`config.mk`:
```
export PLATFORM = asap7
export DESIGN_NAME = el2_exu_mul_noc_ctl_flat
export DESIGN_NICKNAME = d
export VERILOG_FILES = /design/src/rtl/el2_exu_mul_noc_ctl_if.sv /design/src/rtl/el2_exu_mul_noc_ctl.sv /design/src/flat_wrapper.sv
export SDC_FILE = /design/constraint.sdc
export NUM_CORES = 1
export LEC_CHECK = 0
export ABC_AREA = 1
export BUFFER_PORTS_ARGS = -buffer_cell BUFx2_ASAP7_75t_R
export CORE_MARGIN = 3
export CORE_UTILIZATION = 52
export CORNER = TC
export DETAILED_ROUTE_END_ITERATION = 10
export PLACE_DENSITY_LB_ADDON = 0.05
export SLEW_MARGIN = 25
export SYNTH_ARGS = -nofsm -noshare
export SYNTH_HDL_FRONTEND = slang
export SYNTH_SLANG_ARGS = --single-unit
```
`constraint.sdc`:
```
# times in ps, capacitances in fF
create_clock -name clk -period 315 [get_ports clk]
set_input_delay 31.5 -clock clk [delete_from_list [all_inputs] [get_ports clk]]
set_output_delay 31.5 -clock clk [all_outputs]
set_load 5 [all_outputs]
```
`src/rtl/el2_exu_mul_noc_ctl_if.sv`:
```
// Handshake bundle between EXU issue, the NoC serial sender/receiver and the
// multiplier sequencer. The sequencer uses the slave view; the driving side
// (EXU plus serial endpoints) uses the master view.
interface el2_exu_mul_noc_ctl_if #(
  parameter int CTL_BITS = 18
);
  logic                    req_valid;
  logic                    req_ready;
  logic [31:0]             req_rs1;
  logic [31:0]             req_rs2;
  logic [CTL_BITS-1:0]     req_ctl;
  logic                    snd_enable;
  logic [64+CTL_BITS-1:0]  snd_packet;
  logic                    snd_ack;
  logic                    rcv_valid;
  logic [31:0]             rcv_result;
  logic                    res_valid;
  logic [31:0]             res_data;
  logic                    res_ready;

  modport slave (
    input  req_valid, req_rs1, req_rs2, req_ctl, snd_ack, rcv_valid, rcv_result, res_ready,
    output req_ready, snd_enable, snd_packet, res_valid, res_data
  );

  modport master (
    output req_valid, req_rs1, req_rs2, req_ctl, snd_ack, rcv_valid, rcv_result, res_ready,
    input  req_ready, snd_enable, snd_packet, res_valid, res_data
  );
endinterface

```
`src/rtl/el2_exu_mul_noc_ctl.sv`:
```
// Core-side sequencer for the NoC multiplier node: one request in flight,
// packet out to the serial sender, result back from the serial receiver and
// held until the EXU takes it. A flush while the result is still in flight
// leaves a one-deep "drop_pending" marker so the stale result is discarded.
// Optional response watchdog: define EL2_MUL_NOC_TIMEOUT_EN.
module el2_exu_mul_noc_ctl #(
  parameter int CTL_BITS       = 18,
  parameter int TIMEOUT_CYCLES = 64
) (
  input  logic                        clk,
  input  logic                        rst_l,
  input  logic                        flush,
  el2_exu_mul_noc_ctl_if.slave        bus,
  output logic                        busy,
  output logic                        timeout_err
);

  if (TIMEOUT_CYCLES < 2 || TIMEOUT_CYCLES > 65535) begin : g_bad_timeout
    $error("TIMEOUT_CYCLES out of range 2..65535");
  end

  typedef enum logic [1:0] {IDLE, SEND, WAIT, DONE} state_t;

  state_t state, state_nxt;
  logic   drop_pending, drop_nxt;
  logic   accept, capture, expire, to_fire;

  assign bus.req_ready = (state == IDLE) & ~flush;
  assign accept        = bus.req_valid & bus.req_ready;

`ifdef EL2_MUL_NOC_TIMEOUT_EN
  localparam logic [15:0] TO_LIM = 16'(TIMEOUT_CYCLES - 1);
  logic [15:0] wait_cnt;

  // Count cycles spent in WAIT; zero everywhere else, so entry starts at 0.
  always_ff @(posedge clk or negedge rst_l) begin
    if (!rst_l)                        wait_cnt <= '0;
    else if (flush || state != WAIT)   wait_cnt <= '0;
    else                               wait_cnt <= wait_cnt + 16'd1;
  end

  // >= rather than == so a stale drop landing on the limit cycle cannot skip it.
  assign expire = (state == WAIT) && (wait_cnt >= TO_LIM);

  // One-cycle error pulse when the watchdog actually fires.
  always_ff @(posedge clk or negedge rst_l) begin
    if (!rst_l) timeout_err <= 1'b0;
    else        timeout_err <= to_fire;
  end
`else
  assign expire      = 1'b0;
  assign timeout_err = 1'b0;
`endif

  // Next-state / drop marker; flush overrides every other transition.
  always_comb begin
    state_nxt = state;
    drop_nxt  = drop_pending;
    capture   = 1'b0;
    to_fire   = 1'b0;
    if (flush) begin
      state_nxt = IDLE;
      // In WAIT the live result becomes stale unless it is arriving right now.
      if (state == WAIT) drop_nxt = drop_pending | ~bus.rcv_valid;
      else               drop_nxt = drop_pending & ~bus.rcv_valid;
    end else begin
      // Any returning payload is the stale one while the marker is set.
      if (bus.rcv_valid && drop_pending) drop_nxt = 1'b0;
      unique case (state)
        IDLE: if (bus.req_valid) state_nxt = SEND;
        SEND: if (bus.snd_ack)   state_nxt = WAIT;
        WAIT: begin
          if (bus.rcv_valid) begin
            if (!drop_pending) begin
              capture   = 1'b1;
              state_nxt = DONE;
            end
          end else if (expire) begin
            state_nxt = IDLE;
            drop_nxt  = 1'b1;
            to_fire   = 1'b1;
          end
        end
        DONE: if (bus.res_ready) state_nxt = IDLE;
        default: state_nxt = IDLE;
      endcase
    end
  end

  // State register and drop marker.
  always_ff @(posedge clk or negedge rst_l) begin
    if (!rst_l) begin
      state        <= IDLE;
      drop_pending <= 1'b0;
    end else begin
      state        <= state_nxt;
      drop_pending <= drop_nxt;
    end
  end

  // Registered outputs, decoded from the next state so they align with it.
  always_ff @(posedge clk or negedge rst_l) begin
    if (!rst_l) begin
      bus.snd_enable <= 1'b0;
      bus.snd_packet <= '0;
      bus.res_valid  <= 1'b0;
      bus.res_data   <= '0;
      busy           <= 1'b0;
    end else begin
      bus.snd_enable <= (state_nxt == SEND);
      bus.res_valid  <= (state_nxt == DONE);
      busy           <= (state_nxt != IDLE) | drop_nxt;
      if (accept)
        bus.snd_packet <= {bus.req_rs1, bus.req_rs2, bus.req_ctl};
      if (capture)
        bus.res_data <= bus.rcv_result;
      else if (flush && state == DONE)
        bus.res_data <= '0;
    end
  end

endmodule

```
`src/flat_wrapper.sv`:
```
// flat-port wrapper written by rule: the top's interface ports become plain ports
module el2_exu_mul_noc_ctl_flat 
#(
  parameter int CTL_BITS       = 18,
  parameter int TIMEOUT_CYCLES = 64
)
  (clk, rst_l, flush, busy, timeout_err, bus_req_valid, bus_req_rs1, bus_req_rs2, bus_req_ctl, bus_snd_ack, bus_rcv_valid, bus_rcv_result, bus_res_ready, bus_req_ready, bus_snd_enable, bus_snd_packet, bus_res_valid, bus_res_data);
  el2_exu_mul_noc_ctl_if #(.CTL_BITS(CTL_BITS)) bus_i ();
  input  logic clk;
  input  logic rst_l;
  input  logic flush;
  output logic busy;
  output logic timeout_err;
  input wire logic [$bits(bus_i.req_valid)-1:0] bus_req_valid;
  input wire logic [$bits(bus_i.req_rs1)-1:0] bus_req_rs1;
  input wire logic [$bits(bus_i.req_rs2)-1:0] bus_req_rs2;
  input wire logic [$bits(bus_i.req_ctl)-1:0] bus_req_ctl;
  input wire logic [$bits(bus_i.snd_ack)-1:0] bus_snd_ack;
  input wire logic [$bits(bus_i.rcv_valid)-1:0] bus_rcv_valid;
  input wire logic [$bits(bus_i.rcv_result)-1:0] bus_rcv_result;
  input wire logic [$bits(bus_i.res_ready)-1:0] bus_res_ready;
  output wire logic [$bits(bus_i.req_ready)-1:0] bus_req_ready;
  output wire logic [$bits(bus_i.snd_enable)-1:0] bus_snd_enable;
  output wire logic [$bits(bus_i.snd_packet)-1:0] bus_snd_packet;
  output wire logic [$bits(bus_i.res_valid)-1:0] bus_res_valid;
  output wire logic [$bits(bus_i.res_data)-1:0] bus_res_data;
  assign bus_i.req_valid = bus_req_valid;
  assign bus_i.req_rs1 = bus_req_rs1;
  assign bus_i.req_rs2 = bus_req_rs2;
  assign bus_i.req_ctl = bus_req_ctl;
  assign bus_i.snd_ack = bus_snd_ack;
  assign bus_i.rcv_valid = bus_rcv_valid;
  assign bus_i.rcv_result = bus_rcv_result;
  assign bus_i.res_ready = bus_res_ready;
  assign bus_req_ready = bus_i.req_ready;
  assign bus_snd_enable = bus_i.snd_enable;
  assign bus_snd_packet = bus_i.snd_packet;
  assign bus_res_valid = bus_i.res_valid;
  assign bus_res_data = bus_i.res_data;
  el2_exu_mul_noc_ctl #(.CTL_BITS(CTL_BITS), .TIMEOUT_CYCLES(TIMEOUT_CYCLES)) u_core (.clk(clk), .rst_l(rst_l), .flush(flush), .bus(bus_i), .busy(busy), .timeout_err(timeout_err));
endmodule
```
# Word-level counts from Yosys, hierarchy flattened
# Cells that the tools add are included.
[op_classes]
bitwise_logic = 7
mux = 16
reduce_logical = 5
eq_ne = 5
[op_table]
columns = ["cell", "count"]
rows = [
  ["$mux 32", 2],
  ["$mux 2", 6],
  ["$pmux 2 s4", 1],
  ["$mux 1", 7],
  ["$eq 2x2->1 const B", 3],
  ["$eq 2x1->1 const B", 2],
  ["$reduce_bool 2->1", 2],
  ["$and 1x1->1", 3],
  ["$logic_and 1x1->1", 2],
  ["$logic_not 2->1", 1],
  ["$not 1->1", 2],
  ["$or 1x1->1", 2],
]
[word_totals]
elab_cells = 40
ff_bits = 120
in_bits = 121
output_inout_bits = 119

# Depth between registers and ports, before layout
# Gate-level depths: netlist of the first run.
[depth]
word_depth = 6
depth_mapped = 7
depth_no_buf = 6

# Worst setup path after synthesis of the first run
# Ideal clock, no wire load.
[synth_timing]
path_kind = "register to register"
from = "register u_core.state[1]"
to = "register u_core.bus.res_data[10] (netlist name)"
arrival_time_ps = 215.5
path_stages_with_launch = 8
required_time_ps = 288.1
path_buffers = 2
setup_time_ps = 26.9
path_slack_ps = 72.5
path_cell_list = "DFFASRHQNx1 > INVx3 > NAND2x2 > NOR2x2 > AO21x1 > BUFx6f > BUFx12f > OAI21x1"
[synth_via]
elab_chain_cells = 4
[synth_lines]
columns = ["element", "line_no", "text"]
rows = [
  ["from (decl)", "el2_exu_mul_noc_ctl.sv:24", "state_t state, state_nxt;"],
  ["from (signal assigned)", "el2_exu_mul_noc_ctl.sv:96", "state <= state_nxt;"],
  ["$eq 2x2->1", "el2_exu_mul_noc_ctl.sv:69", "unique case (state)"],
  ["$mux 1", "el2_exu_mul_noc_ctl.sv:69", ""],
  ["$mux 1", "el2_exu_mul_noc_ctl.sv:61", "if (flush) begin"],
  ["$mux 32 / $reduce_bool 2->1 (equally long branches)", "-", ""],
]
# Parallel ways exist; a longest one is shown, timed or not.
# A chain may end at the register's enable or synchronous reset.

# Final worst setup path of the first run
[layout_timing]
from = "register u_core.state[1]"
to = "register u_core.bus.snd_enable (netlist name)"
[layout_via]
elab_chain_cells = 5
[layout_lines]
columns = ["element", "line_no", "text"]
rows = [
  ["$mux 2", "el2_exu_mul_noc_ctl.sv:74", "if (!drop_pending) begin"],
  ["$mux 2", "el2_exu_mul_noc_ctl.sv:73", "if (bus.rcv_valid) begin"],
  ["$pmux 2 s4 (*)", "el2_exu_mul_noc_ctl.sv:69", ""],
  ["$mux 2 (*)", "el2_exu_mul_noc_ctl.sv:61", ""],
  ["$eq 2x1->1 (*)", "el2_exu_mul_noc_ctl.sv:110", "bus.snd_enable <= (state_nxt == SEND);"],
]
# Every way passes the cells marked *; elsewhere a longest branch is shown, timed or not.

==> results of run 1 <==
logic make-up after synthesis:
kind of cell,Yosys count
simple gates,127
compound gates,123
other cells,2
buf+inv,156
flops,120
sequential cells by signal, indices dropped and copies added (netlist names):
register               flops
u_core.drop_pending        1
u_core.bus.res_valid       1
u_core.bus.res_data       32
u_core.state               2
u_core.busy                1
u_core.bus.snd_enable      1
u_core.bus.snd_packet     82
cells in the mapped netlist (2+ instances only):
cell type	count	share of area [%]
INVx1	124	6.2
DFFASRHQNx1	120	52
OAI21x1	117	16
NAND2x2	59	9.8
NAND3x1	34	6.2
NAND2x1	28	2.8
BUFx12f	10	3.0
BUFx6f	10	1.7
BUFx3	6	0.60
AOI21x1	5	0.67
BUFx2	4	0.33
NOR2x1	2	0.20
critical path: stages, from the launching register on:
cell,delay (ps)
DFFASRHQNx1,82
AND4x1,55
BUFx10,50
INVx1,34
AOI21x1,16
layout make-up:
type | instances | area, um2
Multi-Input combinational cell | 250 | 31.4
Sequential cell | 120 | 45.5
Fill cell | 700 | 31.6
Tap cell | 94 | 2.74
Clock buffer | 31 | 5.12
Timing Repair Buffer | 489 | 36.5
Inverter | 126 | 5.58
Tie cell | 121 | 5.29
final timing paths:
| path | start | endpoint | slack (ps) | cells after the start |
|---|---|---|---|---|
| max in group asynchronous | rst_l | u_core.bus.res_data[29] | 225 | 4 |
| min in group asynchronous | rst_l | u_core.bus.res_data[24] | 5 | 4 |
| setup / recovery | u_core.state[1] | u_core.bus.snd_enable | 35 | 4 |
| hold / removal | bus_snd_ack | u_core.bus.res_valid | 5 | 5 |
| hold reg to reg | u_core.bus.snd_packet[75] | u_core.bus.snd_packet[75] | 56 | 1 |
| setup reg to reg | u_core.state[1] | u_core.bus.snd_enable | 35 | 4 |
power groups by stage:
stage / Sequential (mW) / Combinational (mW) / Clock (mW)
2_1_floorplan: 0.700 / 0.482 / 0
4_1_cts: 0.706 / 0.759 / 0.493
3_5_place_dp: 0.713 / 0.715 / 0
5_1_grt: 0.716 / 0.795 / 0.509
3_3_place_gp: 0.710 / 0.709 / 0
6_report: 0.707 / 0.759 / 0.489
per-layer routing:
layer	part of all wire [%]	global-route usage (%)
M2	28	13.7
M3	47	16.0
M4	15	5.59
M5	10	5.42
M6	0	0
M7	0	0
==> flow_summary.json, run 1 <==
{
  "slew_headroom_pct": 36.8,
  "fin_area_um2": 132,
  "ant_nets": 0,
  "status": "finished clean",
  "tns_ps": 0,
  "yosys.area_share.simple_pct": 19.6,
  "drive_gt1_share_pct": 51.3,
  "tightest_slew_ps": 202,
  "dieArea_um2": 360,
  "cts_hold_buffers": 200,
  "drtPass1Iterations": 3,
  "design_power_total_mw": 1.95,
  "syn-mean-instance-area_um2": 0.166,
  "critPathRequiredTime_ps": 379,
  "io_pins": 240,
  "drc_errors": 0,
  "syn_area_um2": 87.5,
  "grt.overflow.total": 0,
  "worstSetupPathType": "reg -> reg",
  "combPwrFrac_pct": 38.8,
  "chipWidth_um": 19.0,
  "final_cell_mix": "BUFx2 (483), INVx1 (124), DFFASRHQNx1 (120), TIEHIx1 (120), OAI21x1 (117)",
  "die_y_um": 19.0,
  "vias_per_cell": 5.65,
  "clockBufferDepth": 2,
  "netSwitchingFraction_pct": 39.3,
  "m2Wirelength_um": 697,
  "worstPathArrival_ps": 344,
  "drv_cap": 0,
  "m4_length_um": 364,
  "vdd_drop_max_mv": 4.53,
  "final_common_cell": "BUFx2",
  "area_delta_synth_final_pct": 51.1,
  "cts_tree": "built",
  "nets": 1246,
  "rows": 47,
  "num_vias": 6956,
  "dpl_cell_area_um2": 110,
  "setup_viol": 0,
  "dr.first_iter.drc_count": 146,
  "clk_latency_ps": 81,
  "synth_adder_area_share_pct": 0,
  "wl_per_cell_um": 2.02,
  "p_switching_uw": 769,
  "drv_slew": 0,
  "p_leak_nw": 94.3,
  "synthXorXnorAreaFrac_pct": 0,
  "period_share_pct": 89.0,
  "netlist_instances": 528,
  "clkPwrFrac_pct": 25.0,
  "synth.distinct_cells": 21,
  "numCtsBuffers": 17,
  "finalClockSkew_ps": 4.42,
  "whs_ps": 4.51,
  "routed_wl_um": 2480,
  "synth_comb_area_leader": "simple AND/OR/NAND/NOR gates",
  "post-cts-setup-buffers": 0,
  "period_needed_ps": 280,
  "grt_usage_pct": 8.23,
  "fmax_ghz": 3.57,
  "rsz0062_at_grt": "false",
  "gp_congestion": 0.550,
  "layout_setup_ws_ps": 34.6,
  "synth_compound_area_share_pct": 16.4,
  "clock-root-buffer": "BUFx4",
  "p_per_area_nw_per_um2": 14800,
  "coreArea_um2": 164,
  "dr_wl_m3_um": 1170,
  "grt_pass1_wl_um": 3700,
  "place_hpwl_um": 1840,
  "p_seq_share_pct": 36.2,
  "diodes": 0,
  "postSynthRegisterBits": 120,
  "ys_seq_area_share_pct": 52.0,
  "grt_max_degree": 53,
  "path_clk_slew_ps": 13,
  "dp.cells": 962,
  "cts_resized": 0,
  "grt_pass1_vias": 6832,
  "endpoint_kind": "register",
  "pre_cts_ws_ps": 42.0,
  "final_hold_viol_count": 0,
  "initial_core_util_pct": 53.4,
  "final_util_pct": 80.7,
  "p_int_mw": 1.19,
  "yosys_warnings": 1,
  "final_cell_count_no_fill": 1231,
  "port_buffers": 238,
  "dominantRegCellSynth": "DFFASRHQNx1",
  "cp_max_fo": 52,
  "hold_path_class": "in -> reg",
  "cts_sinks": 120,
  "startpoint_type": "register",
  "async_reset_ff_share_pct": 100,
  "htreeDepth": 4
}
(Power assumes the default switching activity.)
==> run 2, diff against run 1 <==
CELL_PAD_IN_SITES_DETAIL_PLACEMENT = 0   (was not set)
CELL_PAD_IN_SITES_GLOBAL_PLACEMENT = 2   (was not set)
CORE_UTILIZATION = 34   (was 52)
==> run 2 against run 1 <==
Via count is 0.99% lower. Setup slack got worse by 9.9 ps. Worst hold slack worse by 1.2 ps. Combinational power is essentially flat. Clock skew grew 0.94 ps. Sequential cell count is the same. Clock power up 4%. First-iteration DRC count fell by 23%. Sequential share of layout area decreased by 0.58 points. Die area rose by 35%.
==> flow_summary.json, run 2 (synthesis results as in run 1) <==
{
  "coreArea_um2": 250,
  "clk_latency_ps": 83,
  "grt_max_degree": 46,
  "reg2reg_depth": 5,
  "grt_pass1_wl_um": 3810,
  "clockBufferDepth": 2,
  "grt_usage_pct": 6.41,
  "dr.first_iter.drc_count": 112,
  "endpoint_kind": "register",
  "gp_congestion": 0.536,
  "largest_reg_flops": 82,
  "drv_slew": 0,
  "dpl_cell_area_um2": 110,
  "setup_viol": 0,
  "drive_gt1_share_pct": 52.0,
  "regToRegSetupSlack_ps": 25,
  "path_clk_slew_ps": 14,
  "slew_headroom_pct": 32.8,
  "grt_pass1_vias": 6562,
  "period_needed_ps": 290,
  "num_vias": 6887,
  "cp_max_fo": 45,
  "fin_area_um2": 134,
  "vdd_drop_max_mv": 4.18,
  "ant_nets": 0,
  "fillers": 1380,
  "cts_tree": "built",
  "fmax_ghz": 3.45,
  "final_hold_viol_count": 0,
  "reg_top3": "u_core.bus.snd_packet (82), u_core.bus.res_data (32), u_core.state (2)",
  "area_delta_synth_final_pct": 53.6,
  "final_common_cell": "BUFx2",
  "m4_length_um": 358,
  "rows": 58,
  "whs_ps": 3.33,
  "r2r-end": "u_core.bus.res_valid",
  "routed_wl_um": 2590,
  "hold_depth": 5,
  "clock-root-buffer": "BUFx4",
  "regMostFlops": "u_core.bus.snd_packet",
  "die_y_um": 22.0,
  "tightest_slew_ps": 215,
  "post-cts-setup-buffers": 0,
  "dieArea_um2": 486,
  "io_pins": 240,
  "grt.overflow.total": 0,
  "finalClockSkew_ps": 5.36,
  "drtPass1Iterations": 4,
  "p_per_area_nw_per_um2": 14700,
  "initial_core_util_pct": 34.9,
  "cts_sinks": 120,
  "worstSetupPathType": "reg -> reg",
  "drc_errors": 0,
  "chipWidth_um": 22.0,
  "drv_cap": 0,
  "final_cell_mix": "BUFx2 (495), INVx1 (124), DFFASRHQNx1 (120), TIEHIx1 (120), OAI21x1 (117)",
  "wl_per_cell_um": 2.04,
  "nets": 1265,
  "htreeDepth": 4,
  "r2r-start": "u_core.state[0]",
  "worstPathArrival_ps": 352,
  "m2Wirelength_um": 824,
  "port_buffers": 238,
  "vias_per_cell": 5.42,
  "startpoint_type": "register",
  "critPathRequiredTime_ps": 376,
  "rsz0062_at_grt": "false",
  "dr_wl_m3_um": 1180,
  "status": "finished clean",
  "tns_ps": 0,
  "diodes": 0,
  "numCtsBuffers": 17,
  "hold_path_class": "in -> reg",
  "min_from": "bus_snd_ack",
  "place_hpwl_um": 2040,
  "p_leak_nw": 96.3,
  "period_share_pct": 92.1,
  "min_to": "u_core.bus.res_valid"
}
run 2: cell count changes in the layout (fill, tap and decap cells not counted), sizes merged:
cell,delta
BUF,+14
INV,+4
run 2: cell type report:
| type | count | area [um2] | area share [%] |
|---|---|---|---|
| clock buffer | 26 | 4.96 | 3.69 |
| clock inverter | 4 | 0.335 | 0.250 |
| inverter | 126 | 5.58 | 4.15 |
| multi-input combinational | 250 | 31.4 | 23.4 |
| sequential | 120 | 45.5 | 33.8 |
| tap | 116 | 3.38 | 2.52 |
| tie | 121 | 5.29 | 3.94 |
| timing repair buffer | 508 | 37.9 | 28.2 |
run 2: worst max path at each step:
stage | depth (start not counted) | startpoint | end
2_1_floorplan | 7 | u_core.state[1] | u_core.bus.res_data[10]
3_3_place_gp | 6 | u_core.state[1] | u_core.bus.res_data[28]
3_5_place_dp | 6 | u_core.state[1] | u_core.bus.res_data[16]
4_1_cts | 6 | flush | bus_req_ready
5_1_grt | 6 | u_core.state[1] | u_core.bus.res_data[2]
6_report | 5 | u_core.state[0] | u_core.bus.res_valid
run 2: what timing repair did:
item | 4_1_cts | 5_1_grt
hold buffers | 204 | 53
resized for setup | 0 | 0
endpoints found under the hold margin | 161 | 36
run 2: power by group:
| group | leakage [nW] | total (mW) | internal, mW | switching, mW |
|---|---|---|---|---|
| clock | 7.67 | 0.508 | 0.325 | 0.183 |
| combinational | 68.2 | 0.759 | 0.275 | 0.484 |
| sequential | 20.5 | 0.706 | 0.594 | 0.112 |
run 2: per-layer routing:
metal / up-vias / global-route usage (%) / share of wire (%)
M7: - / 0 / 0
M6: 0 / 0 / 0
M5: 0 / 3.41 / 8.7
M4: 172 / 4.82 / 14
M3: 396 / 12.0 / 46
M2: 3613 / 11.5 / 32
M1: 2706 / - / -
run 2: per-stage QoR:
step           util [%]  setup slack [ps]  std cells  power [mW]
2_1_floorplan         -              72.5        647        1.18
3_3_place_gp       44.1              44.2        984        1.43
3_5_place_dp       44.1              38.5        984        1.44
4_1_cts            52.1              37.2       1218        1.99
5_1_grt            53.7              26.2       1271        2.05
6_report           53.7              24.8       1271        1.97
run 2: critical path: stages (launching register included):
cell and delay [ps]:
DFFASRHQNx1 84, AND4x1 42, BUFx6f 23, BUFx10 36, INVx1 35, AOI21x1 16
==> run 3, diff against run 2 <==
--- a/config.mk
+++ b/config.mk
@@ -15,4 +15,5 @@
 export DETAILED_ROUTE_END_ITERATION = 10
 export PLACE_DENSITY_LB_ADDON = 0.05
+export REMOVE_ABC_BUFFERS = 1
 export SLEW_MARGIN = 25
 export SYNTH_ARGS = -nofsm -noshare
==> constraint.sdc (replaced) <==
# times in ps, capacitances in fF
create_clock -name clk -period 315 [get_ports clk]
set_input_delay 47.25 -clock clk [delete_from_list [all_inputs] [get_ports clk]]
set_output_delay 47.25 -clock clk [all_outputs]
set_load 5 [all_outputs]
==> run 3 against run 2 <==
Via count is 5.5% lower. Maximum frequency is 2.3% lower. Register-to-register slack worse by 7 ps. Worst hold slack better by 0.17 ps. Power is 2.2% lower. Critical path depth is 1 lower. Combinational power is 2% lower. Clock power is 5.3% lower. Sequential power hardly changed. Wire length is 3.1% lower. Design area is 4.4% lower. Critical endpoint is now u_core.bus.snd_packet[3]. Largest power group unchanged.
==> flow_summary.json, run 3 (synthesis results as in run 1) <==
{
  "design_power_total_mw": 1.93,
  "clock-root-buffer": "BUFx4",
  "cts_sinks": 120,
  "min_to": "u_core.bus.snd_packet[10]",
  "ant_nets": 0,
  "period_needed_ps": 297,
  "slowest_delay_ps": 83,
  "multi_input_area_um2": 31.4,
  "final_hold_viol_count": 0,
  "endpoint_kind": "register",
  "hold_depth": 4,
  "place_hpwl_um": 2040,
  "slew_headroom_pct": 45.6,
  "drc_errors": 0,
  "hold_path_class": "in -> reg",
  "worstPathArrival_ps": 355,
  "rsz0062_at_grt": "false",
  "grt.overflow.total": 0,
  "grt_usage_pct": 6.29,
  "io_pins": 240,
  "path_clk_slew_ps": 15,
  "dpl_cell_area_um2": 110,
  "drtPass1Iterations": 4,
  "critPathRequiredTime_ps": 373,
  "r2r-end": "u_core.bus.snd_packet[3]",
  "final-seq-area_um2": 45.5,
  "regMostFlops": "u_core.bus.snd_packet",
  "final_cell_mix": "BUFx2 (415), INVx1 (124), DFFASRHQNx1 (120), TIEHIx1 (120), OAI21x1 (117)",
  "fillers": 1392,
  "worstSetupPathType": "reg -> reg",
  "initial_core_util_pct": 34.9,
  "regToRegSetupSlack_ps": 18,
  "crit_slowest_cell": "DFFASRHQNx1",
  "grt_pass1_vias": 6512,
  "fmax_ghz": 3.37,
  "drv_cap": 0,
  "chipWidth_um": 22.0,
  "coreArea_um2": 250,
  "wl_per_cell_um": 2.10,
  "numCtsBuffers": 17,
  "p_leak_nw": 90.1,
  "dieArea_um2": 486,
  "largest_reg_flops": 82,
  "drive_gt1_share_pct": 48.6,
  "pre_cts_ws_ps": 32.6,
  "port_buffers": 238,
  "cts_tree": "built",
  "min_from": "bus_req_ctl[10]",
  "drv_slew": 0,
  "setup_viol": 0,
  "startpoint_type": "register",
  "p_per_area_nw_per_um2": 15000,
  "die_y_um": 22.0,
  "tightest_slew_ps": 174,
  "crit_chain": "AND4x1 -> BUFx10 -> NAND2x1 -> OAI21x1",
  "clockBufferDepth": 2,
  "vdd_drop_max_mv": 4.68,
  "num_vias": 6510,
  "grt_max_degree": 67,
  "status": "finished clean",
  "final_common_cell": "BUFx2",
  "cp_max_fo": 51,
  "reg_top3": "u_core.bus.snd_packet (82), u_core.bus.res_data (32), u_core.state (2)",
  "tns_ps": 0,
  "post-cts-setup-buffers": 0,
  "routed_wl_um": 2510,
  "layout_setup_ws_ps": 18.0,
  "reg2reg_depth": 4,
  "vias_per_cell": 5.46,
  "fin_area_um2": 129,
  "dr.first_iter.drc_count": 171,
  "gp_congestion": 0.505,
  "finalClockSkew_ps": 5.39,
  "final_util_pct": 51.4,
  "period_share_pct": 94.3,
  "htreeDepth": 4,
  "rows": 58,
  "nets": 1185,
  "clk_latency_ps": 83,
  "area_delta_synth_final_pct": 46.9,
  "diodes": 0,
  "grt_pass1_wl_um": 3770,
  "r2r-start": "u_core.state[1]"
}
[run 3: changes by cell type in the layout (fill, tap and decap cells not counted)]
| cell | previous run | this run |
|---|---|---|
| BUFx10 | 23 | 18 |
| BUFx2 | 495 | 415 |
| BUFx24 | 0 | 1 |
| BUFx3 | 5 | 7 |
| BUFx6f | 6 | 3 |
| BUFx8 | 4 | 3 |
| CKINVDCx5p33 | 0 | 1 |
| INVx4 | 2 | 7 |
| INVx6 | 0 | 2 |
[run 3: final cells by class]
cell class	instances	area share (%)
Clock inverter	12	1.03
Clock buffer	20	3.03
Multi-Input combinational cell	250	24.4
Tie cell	121	4.12
Sequential cell	120	35.4
Timing Repair Buffer	428	25.0
Tap cell	116	2.63
Inverter	126	4.34
[run 3: how the worst max path moves through the flow]
stage	start	to	slack, ps	cells after the start
6_report	u_core.state[1]	u_core.bus.snd_packet[3]	18	4
5_1_grt	u_core.state[1]	u_core.bus.snd_packet[3]	12	4
4_1_cts	u_core.state[1]	u_core.bus.snd_packet[3]	31	4
3_5_place_dp	u_core.state[1]	u_core.bus.snd_packet[12]	33	4
3_3_place_gp	u_core.state[1]	u_core.bus.snd_packet[10]	35	4
2_1_floorplan	flush	u_core.bus.res_valid	-924	4
[run 3: stage by stage]
step | std cells | hold slack [ps]
2_1_floorplan | 617 | 26.1
3_3_place_gp | 983 | 56.2
3_5_place_dp | 983 | 56.4
4_1_cts | 1161 | 0.0115
5_1_grt | 1193 | 0.0581
6_report | 1193 | 3.50
[run 3: repair_timing]
| item | in CTS | in global routing |
|---|---|---|
| hold buffers | 146 | 32 |
| endpoints found under the setup margin | 0 | 0 |
| endpoints found under the hold margin | 155 | 32 |
| gates resized for setup | 0 | 0 |
[run 3: worst max-delay path, delay by kind of cell (launching register included)]
| kind | cells | cell delay, ps |
|---|---|---|
| buffers and inverters | 1 | 55 |
| AOI/OAI and AO/OA | 1 | 12 |
| and+or+nand+nor | 2 | 91 |
| DFF | 1 | 83 |
[run 3: power breakdown]
group          total, mW  switching (mW)  internal, mW  leakage [nW]
Clock              0.481           0.208         0.273          7.09
Combinational      0.744           0.480         0.263          62.5
Sequential         0.704           0.111         0.593          20.5
Total               1.93           0.799          1.13          90.1
[run 3: metal layers]
layer | wire, um | track usage (%) | up-vias
M2 | 815 | 11.6 | 3450
M4 | 358 | 4.71 | 149
M1 | - | - | 2548
M7 | 0 | 0 | -
M6 | 0 | 0 | 0
M3 | 1100 | 11.3 | 363
M5 | 234 | 3.68 | 0
